--- config.mk ---
export PLATFORM = asap7
export DESIGN_NAME = freq_meas_sched
export DESIGN_NICKNAME = d
export VERILOG_FILES = /design/src/rtl/freq_meas_pkg.sv /design/src/rtl/edge_sync.sv /design/src/rtl/freq_meas_sched.sv
export SDC_FILE = /design/constraint.sdc
export NUM_CORES = 1
export LEC_CHECK = 0
export BUFFER_PORTS_ARGS = -buffer_cell BUFx2_ASAP7_75t_R
export CELL_PAD_IN_SITES_DETAIL_PLACEMENT = 1
export CELL_PAD_IN_SITES_GLOBAL_PLACEMENT = 1
export CORE_ASPECT_RATIO = 1.4
export CORE_UTILIZATION = 43
export CORNER = BC
export CTS_CLUSTER_DIAMETER = 15
export DETAILED_ROUTE_END_ITERATION = 10
export HOLD_SLACK_MARGIN = 5.0
export PLACE_DENSITY_LB_ADDON = 0.1
export REMOVE_ABC_BUFFERS = 1
export SYNTH_ARGS = -nofsm -noshare
export SYNTH_HDL_FRONTEND = slang
export SYNTH_SLANG_ARGS = --single-unit
--- constraint.sdc ---
# times in ps, capacitances in fF
create_clock -name clk -period 220 [get_ports clk]
set_input_delay 11 -clock clk [delete_from_list [all_inputs] [get_ports clk]]
set_output_delay 11 -clock clk [all_outputs]
set_load 10 [all_outputs]
--- src/rtl/freq_meas_pkg.sv ---
// Shared types and helpers for the multi-channel frequency-measurement scheduler.
package freq_meas_pkg;

   typedef enum logic [1:0] {IDLE, GATE, DONE} state_t;

   localparam int unsigned MAX_CH = 64;

   function automatic int unsigned ch_w(input int unsigned n);
      return $clog2(n);
   endfunction

   // First set mask bit strictly after 'last', wrapping; returns 'last' if mask is empty.
   function automatic int unsigned rr_next(input logic [MAX_CH-1:0] mask,
                                           input int unsigned       last,
                                           input int unsigned       n);
      int unsigned idx;
      logic        found;
      rr_next = last;
      found   = 1'b0;
      for (int unsigned k = 1; k <= MAX_CH; k++) begin
         if (k <= n && !found) begin
            idx = last + k;
            if (idx >= n) idx = idx - n;
            if (mask[6'(idx)]) begin
               rr_next = idx;
               found   = 1'b1;
            end
         end
      end
   endfunction

endpackage

--- src/rtl/edge_sync.sv ---
// Multi-flop synchronizer for one asynchronous input followed by a rising-edge pulse.
module edge_sync #(
   parameter int unsigned SYNC_STAGES = 2
) (
   input  logic clk,
   input  logic rst,
   input  logic d,
   output logic pulse_c
);

   logic [SYNC_STAGES-1:0] r_sync;
   logic                   r_prev;

   always_ff @(posedge clk) begin
      if (rst) begin
         r_sync <= '0;
         r_prev <= 1'b0;
      end else begin
         r_sync <= {r_sync[SYNC_STAGES-2:0], d};
         r_prev <= r_sync[SYNC_STAGES-1];
      end
   end

   assign pulse_c = r_sync[SYNC_STAGES-1] & ~r_prev;

endmodule

--- src/rtl/freq_meas_sched.sv ---
// Round-robin frequency-measurement scheduler: gates one channel at a time and
// counts its rising edges, presenting each result on a valid/ready port.
module freq_meas_sched
   import freq_meas_pkg::*;
#(
   parameter int unsigned  N_CH        = 4,
   parameter int unsigned  CNT_W       = 32,
   parameter int unsigned  GATE_W      = 24,
   parameter int unsigned  SYNC_STAGES = 2,
   localparam int unsigned CH_W        = $clog2(N_CH)
) (
   input  logic              clk,
   input  logic              rst,
   input  logic              en,
   input  logic [N_CH-1:0]   ch_mask,
   input  logic [GATE_W-1:0] gate_len,
   input  logic [N_CH-1:0]   test_in,
   output logic              res_valid,
   input  logic              res_ready,
   output logic [CH_W-1:0]   res_ch,
   output logic [CNT_W-1:0]  res_count,
   output logic              res_ovf,
   output logic              busy
);

   logic [N_CH-1:0] w_pulse;

   for (genvar g = 0; g < N_CH; g++) begin : g_sync
      edge_sync #(.SYNC_STAGES(SYNC_STAGES)) u_edge_sync (
         .clk     (clk),
         .rst     (rst),
         .d       (test_in[g]),
         .pulse_c (w_pulse[g])
      );
   end

   state_t             r_state, w_state_nxt;
   logic [CH_W-1:0]    r_last, w_last;
   logic [CH_W-1:0]    r_sel, w_sel;
   logic [GATE_W-1:0]  r_gate, w_gate;
   logic [CNT_W-1:0]   r_cnt, w_cnt;
   logic               r_ovf, w_ovf;
   logic               r_res_valid, w_res_valid;
   logic [CH_W-1:0]    r_res_ch, w_res_ch;
   logic [CNT_W-1:0]   r_res_count, w_res_count;
   logic               r_res_ovf, w_res_ovf;
   logic               r_busy, w_busy;
   logic [CNT_W-1:0]   w_cnt_step;
   logic               w_ovf_step;

   always_ff @(posedge clk) begin
      if (rst) r_state <= IDLE;
      else     r_state <= w_state_nxt;
   end

   always_comb begin
      w_state_nxt = r_state;
      w_last      = r_last;
      w_sel       = r_sel;
      w_gate      = r_gate;
      w_cnt       = r_cnt;
      w_ovf       = r_ovf;
      w_res_valid = r_res_valid;
      w_res_ch    = r_res_ch;
      w_res_count = r_res_count;
      w_res_ovf   = r_res_ovf;

      // Saturating count of the selected channel's pulse for this cycle.
      w_cnt_step = r_cnt;
      w_ovf_step = r_ovf;
      if (w_pulse[r_sel]) begin
         if (&r_cnt) w_ovf_step = 1'b1;
         else        w_cnt_step = r_cnt + CNT_W'(1);
      end

      case (r_state)
         IDLE: begin
            if (en && (|ch_mask)) begin
               w_sel       = CH_W'(rr_next(MAX_CH'(ch_mask), 32'(r_last), N_CH));
               w_gate      = (gate_len == '0) ? GATE_W'(1) : gate_len;
               w_cnt       = '0;
               w_ovf       = 1'b0;
               w_state_nxt = GATE;
            end
         end
         GATE: begin
            if (!en) begin
               w_state_nxt = IDLE;
            end else if (r_gate == GATE_W'(1)) begin
               w_res_count = w_cnt_step;
               w_res_ovf   = w_ovf_step;
               w_res_ch    = r_sel;
               w_res_valid = 1'b1;
               w_last      = r_sel;
               w_state_nxt = DONE;
            end else begin
               w_gate = r_gate - GATE_W'(1);
               w_cnt  = w_cnt_step;
               w_ovf  = w_ovf_step;
            end
         end
         DONE: begin
            if (res_ready) begin
               w_res_valid = 1'b0;
               w_state_nxt = IDLE;
            end
         end
         default: w_state_nxt = IDLE;
      endcase

      w_busy = (w_state_nxt != IDLE);
   end

   always_ff @(posedge clk) begin
      if (rst) begin
         r_last      <= CH_W'(N_CH - 1);
         r_sel       <= '0;
         r_gate      <= '0;
         r_cnt       <= '0;
         r_ovf       <= 1'b0;
         r_res_valid <= 1'b0;
         r_res_ch    <= '0;
         r_res_count <= '0;
         r_res_ovf   <= 1'b0;
         r_busy      <= 1'b0;
      end else begin
         r_last      <= w_last;
         r_sel       <= w_sel;
         r_gate      <= w_gate;
         r_cnt       <= w_cnt;
         r_ovf       <= w_ovf;
         r_res_valid <= w_res_valid;
         r_res_ch    <= w_res_ch;
         r_res_count <= w_res_count;
         r_res_ovf   <= w_res_ovf;
         r_busy      <= w_busy;
      end
   end

   assign res_valid = r_res_valid;
   assign res_ch    = r_res_ch;
   assign res_count = r_res_count;
   assign res_ovf   = r_res_ovf;
   assign busy      = r_busy;

endmodule

# Word-level counts from Yosys, hierarchy flattened
# Cells that the tools add are included.
[totals]
out_inout_bits = 37
word_cells = 135
regBits = 112
[classes]
order_cmp = 9
reduce_logical = 12
n_mux = 69
bitwise = 8
n_eq_ne = 8
addsub = 10
[ops]
columns = ["operator", "count"]
rows = [
  ["2-to-1 mux 32 bit", 5],
  ["2-to-1 mux 24 bit", 4],
  ["2-to-1 mux 6 bit", 15],
  ["case mux 32 bit (2 select lines)", 1],
  ["case mux 24 bit (2 select lines)", 1],
  ["adder 32 x 1 -> 32 bit (second input constant)", 1],
  ["AND reduction 32 bit", 1],
  ["less-than comparator 6 x 7 -> 1 bit (second input constant)", 4],
  ["binary-select mux 1 bit (select 6 bit)", 4],
  ["equality test 24 x 1 -> 1 bit (second input constant)", 1],
  ["logical NOT 24 bit", 1],
  ["2-to-1 mux 1 bit", 24],
  ["subtractor 24 x 1 -> 24 bit (second input constant)", 1],
  ["2-to-1 mux 2 bit", 11],
  ["subtractor 3 x 3 -> 4 bit (second input constant)", 3],
  ["inequality test 2 bit (second input constant)", 5],
  [">= comparator 3 bit (second input constant)", 3],
  ["AND reduction 4 bit", 2],
  ["adder 2 x 2 -> 3 bit (second input constant)", 2],
  ["case mux 2 bit (3 select lines)", 1],
  ["nonzero test 2 bit", 3],
  ["subtractor 4 x 3 -> 5 bit (second input constant)", 1],
  ["adder 2 x 3 -> 4 bit (second input constant)", 1],
  ["bitwise AND 1 bit", 4],
  ["13 further kinds", 17],
]

# Depth between registers and ports, before layout
# Gate-level depths: netlist (run 1).
[depth]
ltp_word = 35
mapped_depth = 10

# Hierarchy
# From an unflattened synthesis (run 1), not the netlist that was laid out.
[hier_totals]
cells_unflattened = 716
area_unflattened_um2 = 89.813
[modules_own_cells]
columns = ["module", "n_inst", "seq_area_each_um2", "area_per_inst_um2", "cells_per_inst"]
rows = [
  ["freq_meas_sched", 1, 29.160, 84.039, 680],
  ["edge_sync", 4, 0.875, 1.443, 9],
]

# Worst setup path after synthesis (run 1)
# No wires, ideal clock.
[synth_timing]
kind = "register to register"
from = "register r_cnt[0]"
to = "register r_res_count[29], in the netlist res_count[29]"
path_stages_with_launch = 11
t_arrival_ps = 240.5
slack_ps = -33.9
period_less_slack_ps = 253.9
setup_ps = 13.4
n_path_buf = 4
cell_sequence = "DFFHQNx1 -> OR4x1 -> BUFx6f -> OR3x2 -> OR3x1 -> BUFx6f -> OR3x1 -> BUFx6f -> AND2x4 -> BUFx12f -> AOI221x1"
[synth_via]
elab_chain_len = 3
[synth_lines]
columns = ["element", "line", "rtl"]
rows = [
  ["from (decl)", "freq_meas_sched.sv:41", "logic [CNT_W-1:0] r_cnt, w_cnt;"],
  ["from (signal assigned)", "freq_meas_sched.sv:130", "r_cnt <= w_cnt;"],
  ["adder 32 x 1 -> 32 bit / AND reduction 32 bit (equally long branches)", "freq_meas_sched.sv:73, freq_meas_sched.sv:72", ""],
  ["2-to-1 mux 32 bit *", "freq_meas_sched.sv:72", "if (&r_cnt) w_ovf_step = 1'b1;"],
  ["2-to-1 mux 32 bit *", "freq_meas_sched.sv:71", "if (w_pulse[r_sel]) begin"],
  ["to (signal assigned)", "freq_meas_sched.sv:134", "r_res_count <= w_res_count;"],
  ["to (decl)", "freq_meas_sched.sv:45", "logic [CNT_W-1:0] r_res_count, w_res_count;"],
]
# Every way passes the cells marked *; elsewhere a longest branch is shown, timed or not.
# A chain may end at the register's enable or synchronous reset.

# Worst setup path in the final report (run 1)
[layout_timing]
from = "register r_cnt[14]"
to = "register r_res_count[27], in the netlist res_count[27]"
# The elaborated chain is that of the path after synthesis.

==> impl_metrics.toml, run 1 <==
[logic_synthesis]
synth_top_area_share_pct = 35.16
synth.area.top_cells = "DFFHQNx1 35%, AO21x1 6.0%, INVx1 4.6%"
yosysTopAreaCell = "DFFHQNx1"
netlist_top_cells_count = "112 x DFFHQNx1, 97 x INVx1, 64 x AO21x1, 50 x BUFx2"
seq_area_frac_synth_pct = 35.16
avgSynthCellArea_um2 = 0.1264
ys_types = 35
async_flop_share_pct = 0
yosysMostFrequentCell = "DFFHQNx1"
syn_inst = 735
yosys_warnings = 1
synth_seq_cells = 112
netlist_area_um2 = 92.88
ys.flop_type = "DFFHQNx1"

[timing]
fin_hold_ws_ps = 7.703
tns_ps = -55.64
finalHoldViolations = 0
max_slew_margin_pct = 68.52
setup_viol = 25
fin_worst_skew_ps = 4.798
fin_crit_ps = 225.1
slew_violations = 0
finalCritPeriodShare_pct = 102.3
rsz0062_at_grt = "yes"
worst_pin_slew_ps = 100.7
setup_slack_ps = -5.136
fmax_mhz = 4442

[clock_network]
cts_buffers = 9
clock_sinks = 112
htreeDepth = 3
clk_latency_ps = 53
cts_tree = "done"
clock_path_buffers = 2
clkTransAtPathRegs_ps = 25
cts_root_buf = "BUFx4"

[finish]
final-seq-area_um2 = 32.66
nFillCells = 1584
final_nets = 1016
drive_gt1_share_pct = 44.87
syn_to_final_growth_pct = 30.30
antennaDiodeCount = 0
multi_input_area_um2 = 52.78

[run_status]
status = "finished, violations left"
violations = "negative setup slack"

[die]
die_w_um = 14.42
core-area_um2 = 213.7
fp-row-count = 64
fp.dieH_um = 19.39
initial_core_util_pct = 43.46
io_pins = 73
dieArea_um2 = 279.6

[setup_path]
cp_cell_sequence = "OR4x1 > BUFx3 > OR5x1 > OR4x1 > NOR3x1 > AO211x2 > OA211x2"
crit_type = "register to register"
r2r_setup_slack_ps = -5
cp_data_arrival_time_ps = 270
cpMostUsedCell = "OR4x1"
cp.buffers_inverters = 1
cp_slowest_cell = "OR5x1"
required_ps = 265
worst-path-max-fanout = 4
crit_family = "simple AND/OR/NAND/NOR gates"
crit_path_end_kind = "register"
cpPeakStageDelay_ps = 42
critPathLaunchType = "register"

[global_route]
grt_use_total_pct = 11.31
grt_max_degree = 37
grt_first_pass_wirelength_um = 4055
first_global_vias = 7948
overflow = 0

[power]
pwr-share-comb_pct = 20.8
power.density_nw_per_um2 = 12930
clkPwrFrac_pct = 28.3
ir_drop_uv = 4260
power_switching_share_pct = 29.03
p_leak_nw = 85.49
p_sw_w = 0.0004542
p_seq_share_pct = 50.9
intPower_w = 0.001110

[worst_hold_path]
hp-class = "input pin to register"

[route]
highest_layer = "M5"
routedWlPerCell_um = 2.365
drt_iter0_markers = 103
viasPerCell = 7.268
wl_m3_um = 1486
wl_m2_um = 927
wl_m4_um = 160
postRouteAntennaNets = 0
wl_um = 2632
dr.pass1.iters = 4
drc = 0
num_vias = 8089

[placed_design]
port_buffers = 72
hpwl_um = 1914
gp_congestion = 0.5710

[flow_run]
cap_violations = 0
==> area by class of cell <==
type                    instances  share of cell area [%]
flip-flops and latches        112                   26.99
inverters                      97                   3.506
clock inverters                 4                  0.6747
multi-input cells             472                   43.61
clock buffers                  12                   1.108
repair buffers                288                   21.02
well taps                     128                   3.084
==> placed cells by master (no fill, tap or decap), drive strengths merged, types with 7 or more instances in the layout <==
master  count
BUF       300
DFFHQN    112
INV        99
AO21       64
OR4        36
AO32       36
OR3        33
OA21       31
NOR2       30
AND2       30
NAND2      23
AOI21      22
AND4       22
AND3       21
OA211      19
AOI221     15
OAI21      15
OR2        14
XNOR2      12
OR5        11
AO31        8
AOI211      8
AO22        7
==> worst min-delay path, cell delays in order <==
cell,delay [ps]
BUFx2,10
BUFx2,13
BUFx2,13
AO21x1,14
AO32x1,13
==> repair_timing <==
action                                 in CTS  in global routing
setup endpoints to repair                  82                 78
cloned                                      2                  2
resized for setup                          16                 35
hold buffers                               61                  2
pin swaps                                  24                 47
setup buffers                              14                 13
endpoints found under the hold margin      41                  2
==> flip-flops by register name, summed over array words and instances, names as in the netlist, 2 cells and up <==
signal	flops
r_sel	2
r_state	2
g_sync.u_edge_sync.r_sync	8
res_ch	2
r_last	2
r_gate	24
r_cnt	32
g_sync.u_edge_sync.r_prev	4
res_count	32
==> power groups by stage <==
stage / clock (W) / combinational (W) / sequential [W]
5_1_grt: 0.000467 / 0.000337 / 0.000797
4_1_cts: 0.000445 / 0.000306 / 0.000796
6_report: 0.000443 / 0.000325 / 0.000796
3_5_place_dp: 0 / 0.000278 / 0.000827
2_1_floorplan: 0 / 0.000158 / 0.000832
3_3_place_gp: 0 / 0.000273 / 0.000827
==> kinds of logic after synthesis <==
group,after synthesis,synth area share (%)
flip-flops,112,35.16
XOR/XNOR,14,2.418
buffers and inverters,152,9.341
AO/OA/AOI/OAI,232,29.98
AND/OR/NAND/NOR,225,23.09
==> path summary, 6_finish.rpt <==
check / startpoint / to / cells after the start
max: r_cnt[14] / res_count[27] / 7
min: gate_len[15] / r_gate[15] / 5
max reg2reg: r_cnt[14] / res_count[27] / 7
min reg2reg: g_sync[3].u_edge_sync.r_sync[0] / g_sync[3].u_edge_sync.r_sync[1] / 1
==> routing by layer <==
| layer | track usage, % | vias up |
|---|---|---|
| M7 | 0 | - |
| M6 | 0 | 0 |
| M5 | 2.602 | 0 |
| M4 | 2.278 | 53 |
| M3 | 26.58 | 367 |
| M2 | 22.61 | 4524 |
| M1 | - | 3145 |
==> metrics by stage <==
stage / utilization, % / power [W] / setup slack (ps) / std cells / area [um2]
floorplan: - / 0.0009904 / -117.9 / 680 / 88.44
global placement: 51.13 / 0.001100 / -13.00 / 1004 / 109.3
detailed placement: 51.13 / 0.001105 / -16.47 / 1004 / 109.3
CTS: 55.21 / 0.001547 / -2.101 / 1096 / 118.0
global route: 56.63 / 0.001601 / -9.086 / 1113 / 121.0
finish: 56.63 / 0.001565 / -5.136 / 1113 / 121.0
Note: power is estimated with default switching activity, not from simulation.
==> inputs of run 2 (changes only) <==
- ABC_AREA: unset -> 1
- clock period: 220 -> 184 ps (I/O delays scaled with it)
==> run 2 against run 1 <==
  * The flow still finishes with violations (negative setup slack)
  * Cell count is 33% higher
  * Worst setup slack got worse by 20 ps
  * Count of clock-buffer cells in the layout did not move
  * Routed wire length increased by 11%
  * Non-clock buffer count rose by 118
  * Area after synthesis increased by 20%
==> impl_metrics.toml, run 2 <==
[run_status]
status = "finished, violations left"
violations = "negative setup slack"

[clock_network]
cts_tree = "done"
cts_buffers = 9
cts_root_buf = "BUFx4"
htreeDepth = 3
clock_path_buffers = 2
clkTransAtPathRegs_ps = 27
clock_sinks = 112
clk_latency_ps = 54

[die]
fp.dieH_um = 21.08
fp-row-count = 70
initial_core_util_pct = 43.65
core-area_um2 = 256.2
dieArea_um2 = 329.4
die_w_um = 15.63
io_pins = 73

[finish]
syn_to_final_growth_pct = 37.55
antennaDiodeCount = 0
final_nets = 1372
layout_commonest_cell = "BUFx3"
nFillCells = 2049
final_cell_mix = "199 x BUFx3, 158 x BUFx2, 134 x NOR2x1"
drive_gt1_share_pct = 42.16

[timing]
fmax_mhz = 4773
finalHoldViolations = 0
max_slew_margin_pct = 74.73
rsz0062_at_grt = "yes"
setup_slack_ps = -25.50
fin_crit_ps = 209.5
finalCritPeriodShare_pct = 113.9
slew_violations = 0
tns_ps = -1847
setup_viol = 97
worst_pin_slew_ps = 80.86
fin_worst_skew_ps = 5.258

[worst_hold_path]
hp-class = "input pin to register"

[route]
wl_m4_um = 109
viasPerCell = 6.173
wl_um = 2934
wl_m2_um = 978
postRouteAntennaNets = 0
drc = 0
drt_iter0_markers = 61
dr.pass1.iters = 3
routedWlPerCell_um = 1.982
num_vias = 9136
wl_m3_um = 1788

[logic_synthesis]
synth_seq_cells = 112
syn_inst = 965
seq_area_frac_synth_pct = 29.21
ys_types = 31
yosys_warnings = 1
netlist_area_um2 = 111.8
netlist_top_cells_count = "160 x NOR2x1, 141 x NAND2x1, 122 x INVx1, 112 x DFFHQNx1, 97 x AOI21x1"
yosysMostFrequentCell = "NOR2x1"
async_flop_share_pct = 0
synth_top_area_share_pct = 29.21
synth.area.top_cells = "DFFHQNx1 29%, NOR2x1 13%, NAND2x1 11%"
yosysTopAreaCell = "DFFHQNx1"
ys.flop_type = "DFFHQNx1"
avgSynthCellArea_um2 = 0.1159

[flow_run]
cap_violations = 0

[power]
clkPwrFrac_pct = 31.0
power.density_nw_per_um2 = 13660
p_leak_nw = 112.4
power_switching_share_pct = 29.29
intPower_w = 0.001485
p_sw_w = 0.0006154
p_seq_share_pct = 45.5
ir_drop_uv = 5204
pwr-share-comb_pct = 23.5

[setup_path]
required_ps = 224
crit_type = "register to register"
crit_path_end_kind = "register"
critPathLaunchType = "register"
cp_data_arrival_time_ps = 249
worst-path-max-fanout = 13

[global_route]
grt_use_total_pct = 11.17
first_global_vias = 9385
overflow = 0
grt_first_pass_wirelength_um = 4615
grt_max_degree = 28

[placed_design]
gp_congestion = 0.5583
port_buffers = 72
hpwl_um = 2181
dp_slack_ps = -27.90
[run 2: worst max-delay path, stage by stage, from the launching register on]
cell and delay [ps]:
DFFHQNx1 45, NAND2x1 16, NOR2x2 14, NAND2x2 11, INVx2 8, NAND2x2 12
OAI21x1 17, BUFx6f 23, BUFx3 17, AO21x1 17, AOI21x1 9
[run 2: stage by stage]
stage | hold slack, ps | total power [W] | cells | util (%) | area [um2]
finish | 7.005 | 0.002101 | 1480 | 60.04 | 153.8
global route | 5.691 | 0.002154 | 1480 | 60.04 | 153.8
CTS | 5.017 | 0.002094 | 1471 | 59.05 | 151.3
detailed placement | 23.10 | 0.001410 | 1346 | 53.57 | 137.2
global placement | 23.00 | 0.001408 | 1346 | 53.57 | 137.2
floorplan | 3.934 | 0.001244 | 919 | - | 107.5
[run 2: final timing paths]
check,startpoint,end,slack [ps],depth (start not counted)
worst min-delay path,gate_len[21],r_gate[21],7,7
worst min register to register,g_sync[0].u_edge_sync.r_sync[0],g_sync[0].u_edge_sync.r_sync[1],34,1
worst max register to register,r_gate[15],r_gate[9],-25,10
worst max-delay path,r_gate[15],r_gate[9],-25,10
[run 2: layout make-up]
type	instances	area (um2)	share of cell area [%]
clock buffer	12	2.027	1.318
timing repair buffer	406	36.60	23.79
inverter	128	5.847	3.801
multi-input combinational	679	72.08	46.87
tap	140	4.082	2.654
sequential	112	32.66	21.23
clock inverter	3	0.5103	0.3318
[run 2: per-layer routing]
layer,part of all wire (%),vias to the layer above,global-route usage (%)
M1,-,3801,-
M2,33,5051,20.10
M3,61,231,28.71
M4,3.7,53,1.599
M5,1.9,0,2.502
M6,0,0,0
M7,0,-,0
[run 2: logic make-up after synthesis]
logic type	Yosys count	synth area share, %
AND/OR/NAND/NOR	385	31.92
AO/OA/AOI/OAI	272	26.80
buffers and inverters	174	8.919
XOR/XNOR	22	3.156
flip-flops	112	29.21
[run 2: what timing repair did]
action / 4_1_cts / 5_1_grt
resized for setup: 74 / 38
gates cloned: 6 / 2
hold endpoints to repair: 57 / 0
hold buffers: 86 / 0
setup buffers: 18 / 11
pin swaps: 48 / 50
endpoints found under the setup margin: 97 / 98
[run 2: power groups by stage]
stage / logic [W] / registers, W / clock network, W
after floorplan: 0.000245 / 0.000999 / 0
after global placement: 0.000416 / 0.000992 / 0
after detailed placement: 0.000417 / 0.000992 / 0
after CTS: 0.000481 / 0.000955 / 0.000659
after global routing: 0.000515 / 0.000957 / 0.000682
final: 0.000494 / 0.000955 / 0.000651
==> inputs of run 3 (changes only) <==
- HOLD_SLACK_MARGIN: 5.0 -> 10.0
==> run 3 against run 2 <==
  * Clock skew is 0.24 ps higher
  * The run still ends with negative setup slack unresolved
  * Largest cell class unchanged
  * Utilization up 0.55 points
  * Register-to-register slack lost 2 ps
==> impl_metrics.toml, run 3 (same netlist as run 2, synthesis figures left out) <==
[run_status]
status = "finished, violations left"
violations = "negative setup slack"

[placed_design]
port_buffers = 72
hpwl_um = 2181
gp_congestion = 0.5583
placed_cells = 1346

[timing]
rsz0062_at_grt = "yes"
finalCritPeriodShare_pct = 114.8
fmax_mhz = 4733
fin_hold_ws_ps = 13.55
fin_worst_skew_ps = 5.493
fin_crit_ps = 211.3
finalHoldViolations = 0
slew_violations = 0
tns_ps = -1931
setup_slack_ps = -27.29
max_slew_margin_pct = 75.20
worst_pin_slew_ps = 79.37
setup_viol = 97

[setup_path]
r2r_setup_slack_ps = -27
r2r_end = "r_gate[11]"
cpPeakStageDelay_ps = 44
cp.buffers_inverters = 3
worst-path-max-fanout = 13
crit_family = "buffers and inverters"
critPathLaunchType = "register"
cp_cell_sequence = "INVx1 > NOR2x1 > AND2x2 > NAND3x2 > OAI21x1 > BUFx6f > BUFx3 > OA21x2 > AOI211x1"
required_ps = 224
cp_slowest_cell = "DFFHQNx1"
rr_startpoint = "r_gate[1]"
r2r_cells = 9
crit_path_end_kind = "register"
cp_data_arrival_time_ps = 252
crit_type = "register to register"
cp-startpoint = "r_gate[1]"

[finish]
instances_no_fill = 1499
antennaDiodeCount = 0
layout_commonest_cell = "BUFx3"
nFillCells = 2074
final_nets = 1391
drive_gt1_share_pct = 43.05
post-route-util_pct = 60.59
final_cell_mix = "201 x BUFx3, 175 x BUFx2, 133 x NOR2x1"
syn_to_final_growth_pct = 38.81

[die]
core-area_um2 = 256.2
dieArea_um2 = 329.4
io_pins = 73
die_w_um = 15.63
initial_core_util_pct = 43.65
fp-row-count = 70
fp.dieH_um = 21.08

[route]
drc = 0
viasPerCell = 6.217
postRouteAntennaNets = 0
wl_m4_um = 122
wl_m2_um = 1009
highest_layer = "M5"
dr.pass1.iters = 4
num_vias = 9319
drt_iter0_markers = 70
wl_m3_um = 1818
routedWlPerCell_um = 2.010
wl_um = 3013

[power]
ir_drop_uv = 5052
power_w = 0.002111
p_leak_nw = 113.3
power.density_nw_per_um2 = 13600

[clock_network]
clock_sinks = 112
clock_path_buffers = 2
clkTransAtPathRegs_ps = 27
htreeDepth = 3
cts_root_buf = "BUFx4"
cts_buffers = 9
clk_latency_ps = 54
cts_tree = "done"

[worst_hold_path]
hp-class = "input pin to register"
holdCritStartpoint = "gate_len[18]"
hold_end = "r_gate[18]"
hold_depth = 6

[global_route]
grt_use_total_pct = 11.37
first_global_vias = 9508
grt_first_pass_wirelength_um = 4714
overflow = 0
grt_max_degree = 28

[flow_run]
cap_violations = 0
run 3: changes by cell type in the layout (fill, tap and decap cells not counted), sizes merged:
| cell | delta |
|---|---|
| BUF | +19 |
run 3: worst reg2reg max path, stage delays in order (launching register included):
cell and delay, ps:
DFFHQNx1 44, INVx1 12, NOR2x1 16, AND2x2 25, NAND3x2 12, OAI21x1 18
BUFx6f 23, BUFx3 22, OA21x2 17, AOI211x1 11
run 3: report_power, final:
group	internal, W	leakage [nW]	switching (W)
Sequential	0.000938	18.3	0.0000180
Combinational	0.000241	93.0	0.000265
Clock	0.000313	2.07	0.000336
run 3: final cells by class:
| class | count | area, um2 | area share [%] |
|---|---|---|---|
| tap | 140 | 4.082 | 2.630 |
| inverter | 128 | 5.861 | 3.776 |
| sequential | 112 | 32.66 | 21.04 |
| multi-input combinational | 679 | 72.08 | 46.44 |
| clock buffer | 12 | 2.027 | 1.306 |
| timing repair buffer | 425 | 37.98 | 24.47 |
| clock inverter | 3 | 0.5103 | 0.3288 |
run 3: timing repair:
| item | 4_1_cts | 5_1_grt |
|---|---|---|
| cloned | 6 | 2 |
| hold buffers | 103 | 0 |
| setup buffers | 18 | 14 |
| endpoints found under the setup margin | 97 | 98 |
| resized for setup | 74 | 40 |
| pin swaps | 48 | 55 |
| endpoints found under the hold margin | 64 | 0 |
run 3: worst max path at each step:
stage / end / slack [ps] / cells past startpoint
6_report: r_gate[11] / -27 / 9
5_1_grt: r_cnt[15] / -33 / 10
4_1_cts: r_cnt[12] / -23 / 9
3_5_place_dp: res_count[28] / -28 / 11
3_3_place_gp: res_count[28] / -26 / 11
2_1_floorplan: r_cnt[0] / -267 / 8
run 3: metal layers:
| metal | up-vias | global-route usage [%] |
|---|---|---|
| M2 | 5157 | 20.86 |
| M3 | 261 | 28.94 |
| M7 | - | 0 |
| M5 | 0 | 2.439 |
| M6 | 0 | 0 |
| M4 | 62 | 1.659 |
| M1 | 3839 | - |
run 3: metrics by stage:
stage	setup slack [ps]	area, um2
floorplan	-266.8	107.5
global placement	-25.63	137.2
detailed placement	-27.90	137.2
CTS	-23.44	152.5
global route	-32.66	155.2
finish	-27.29	155.2
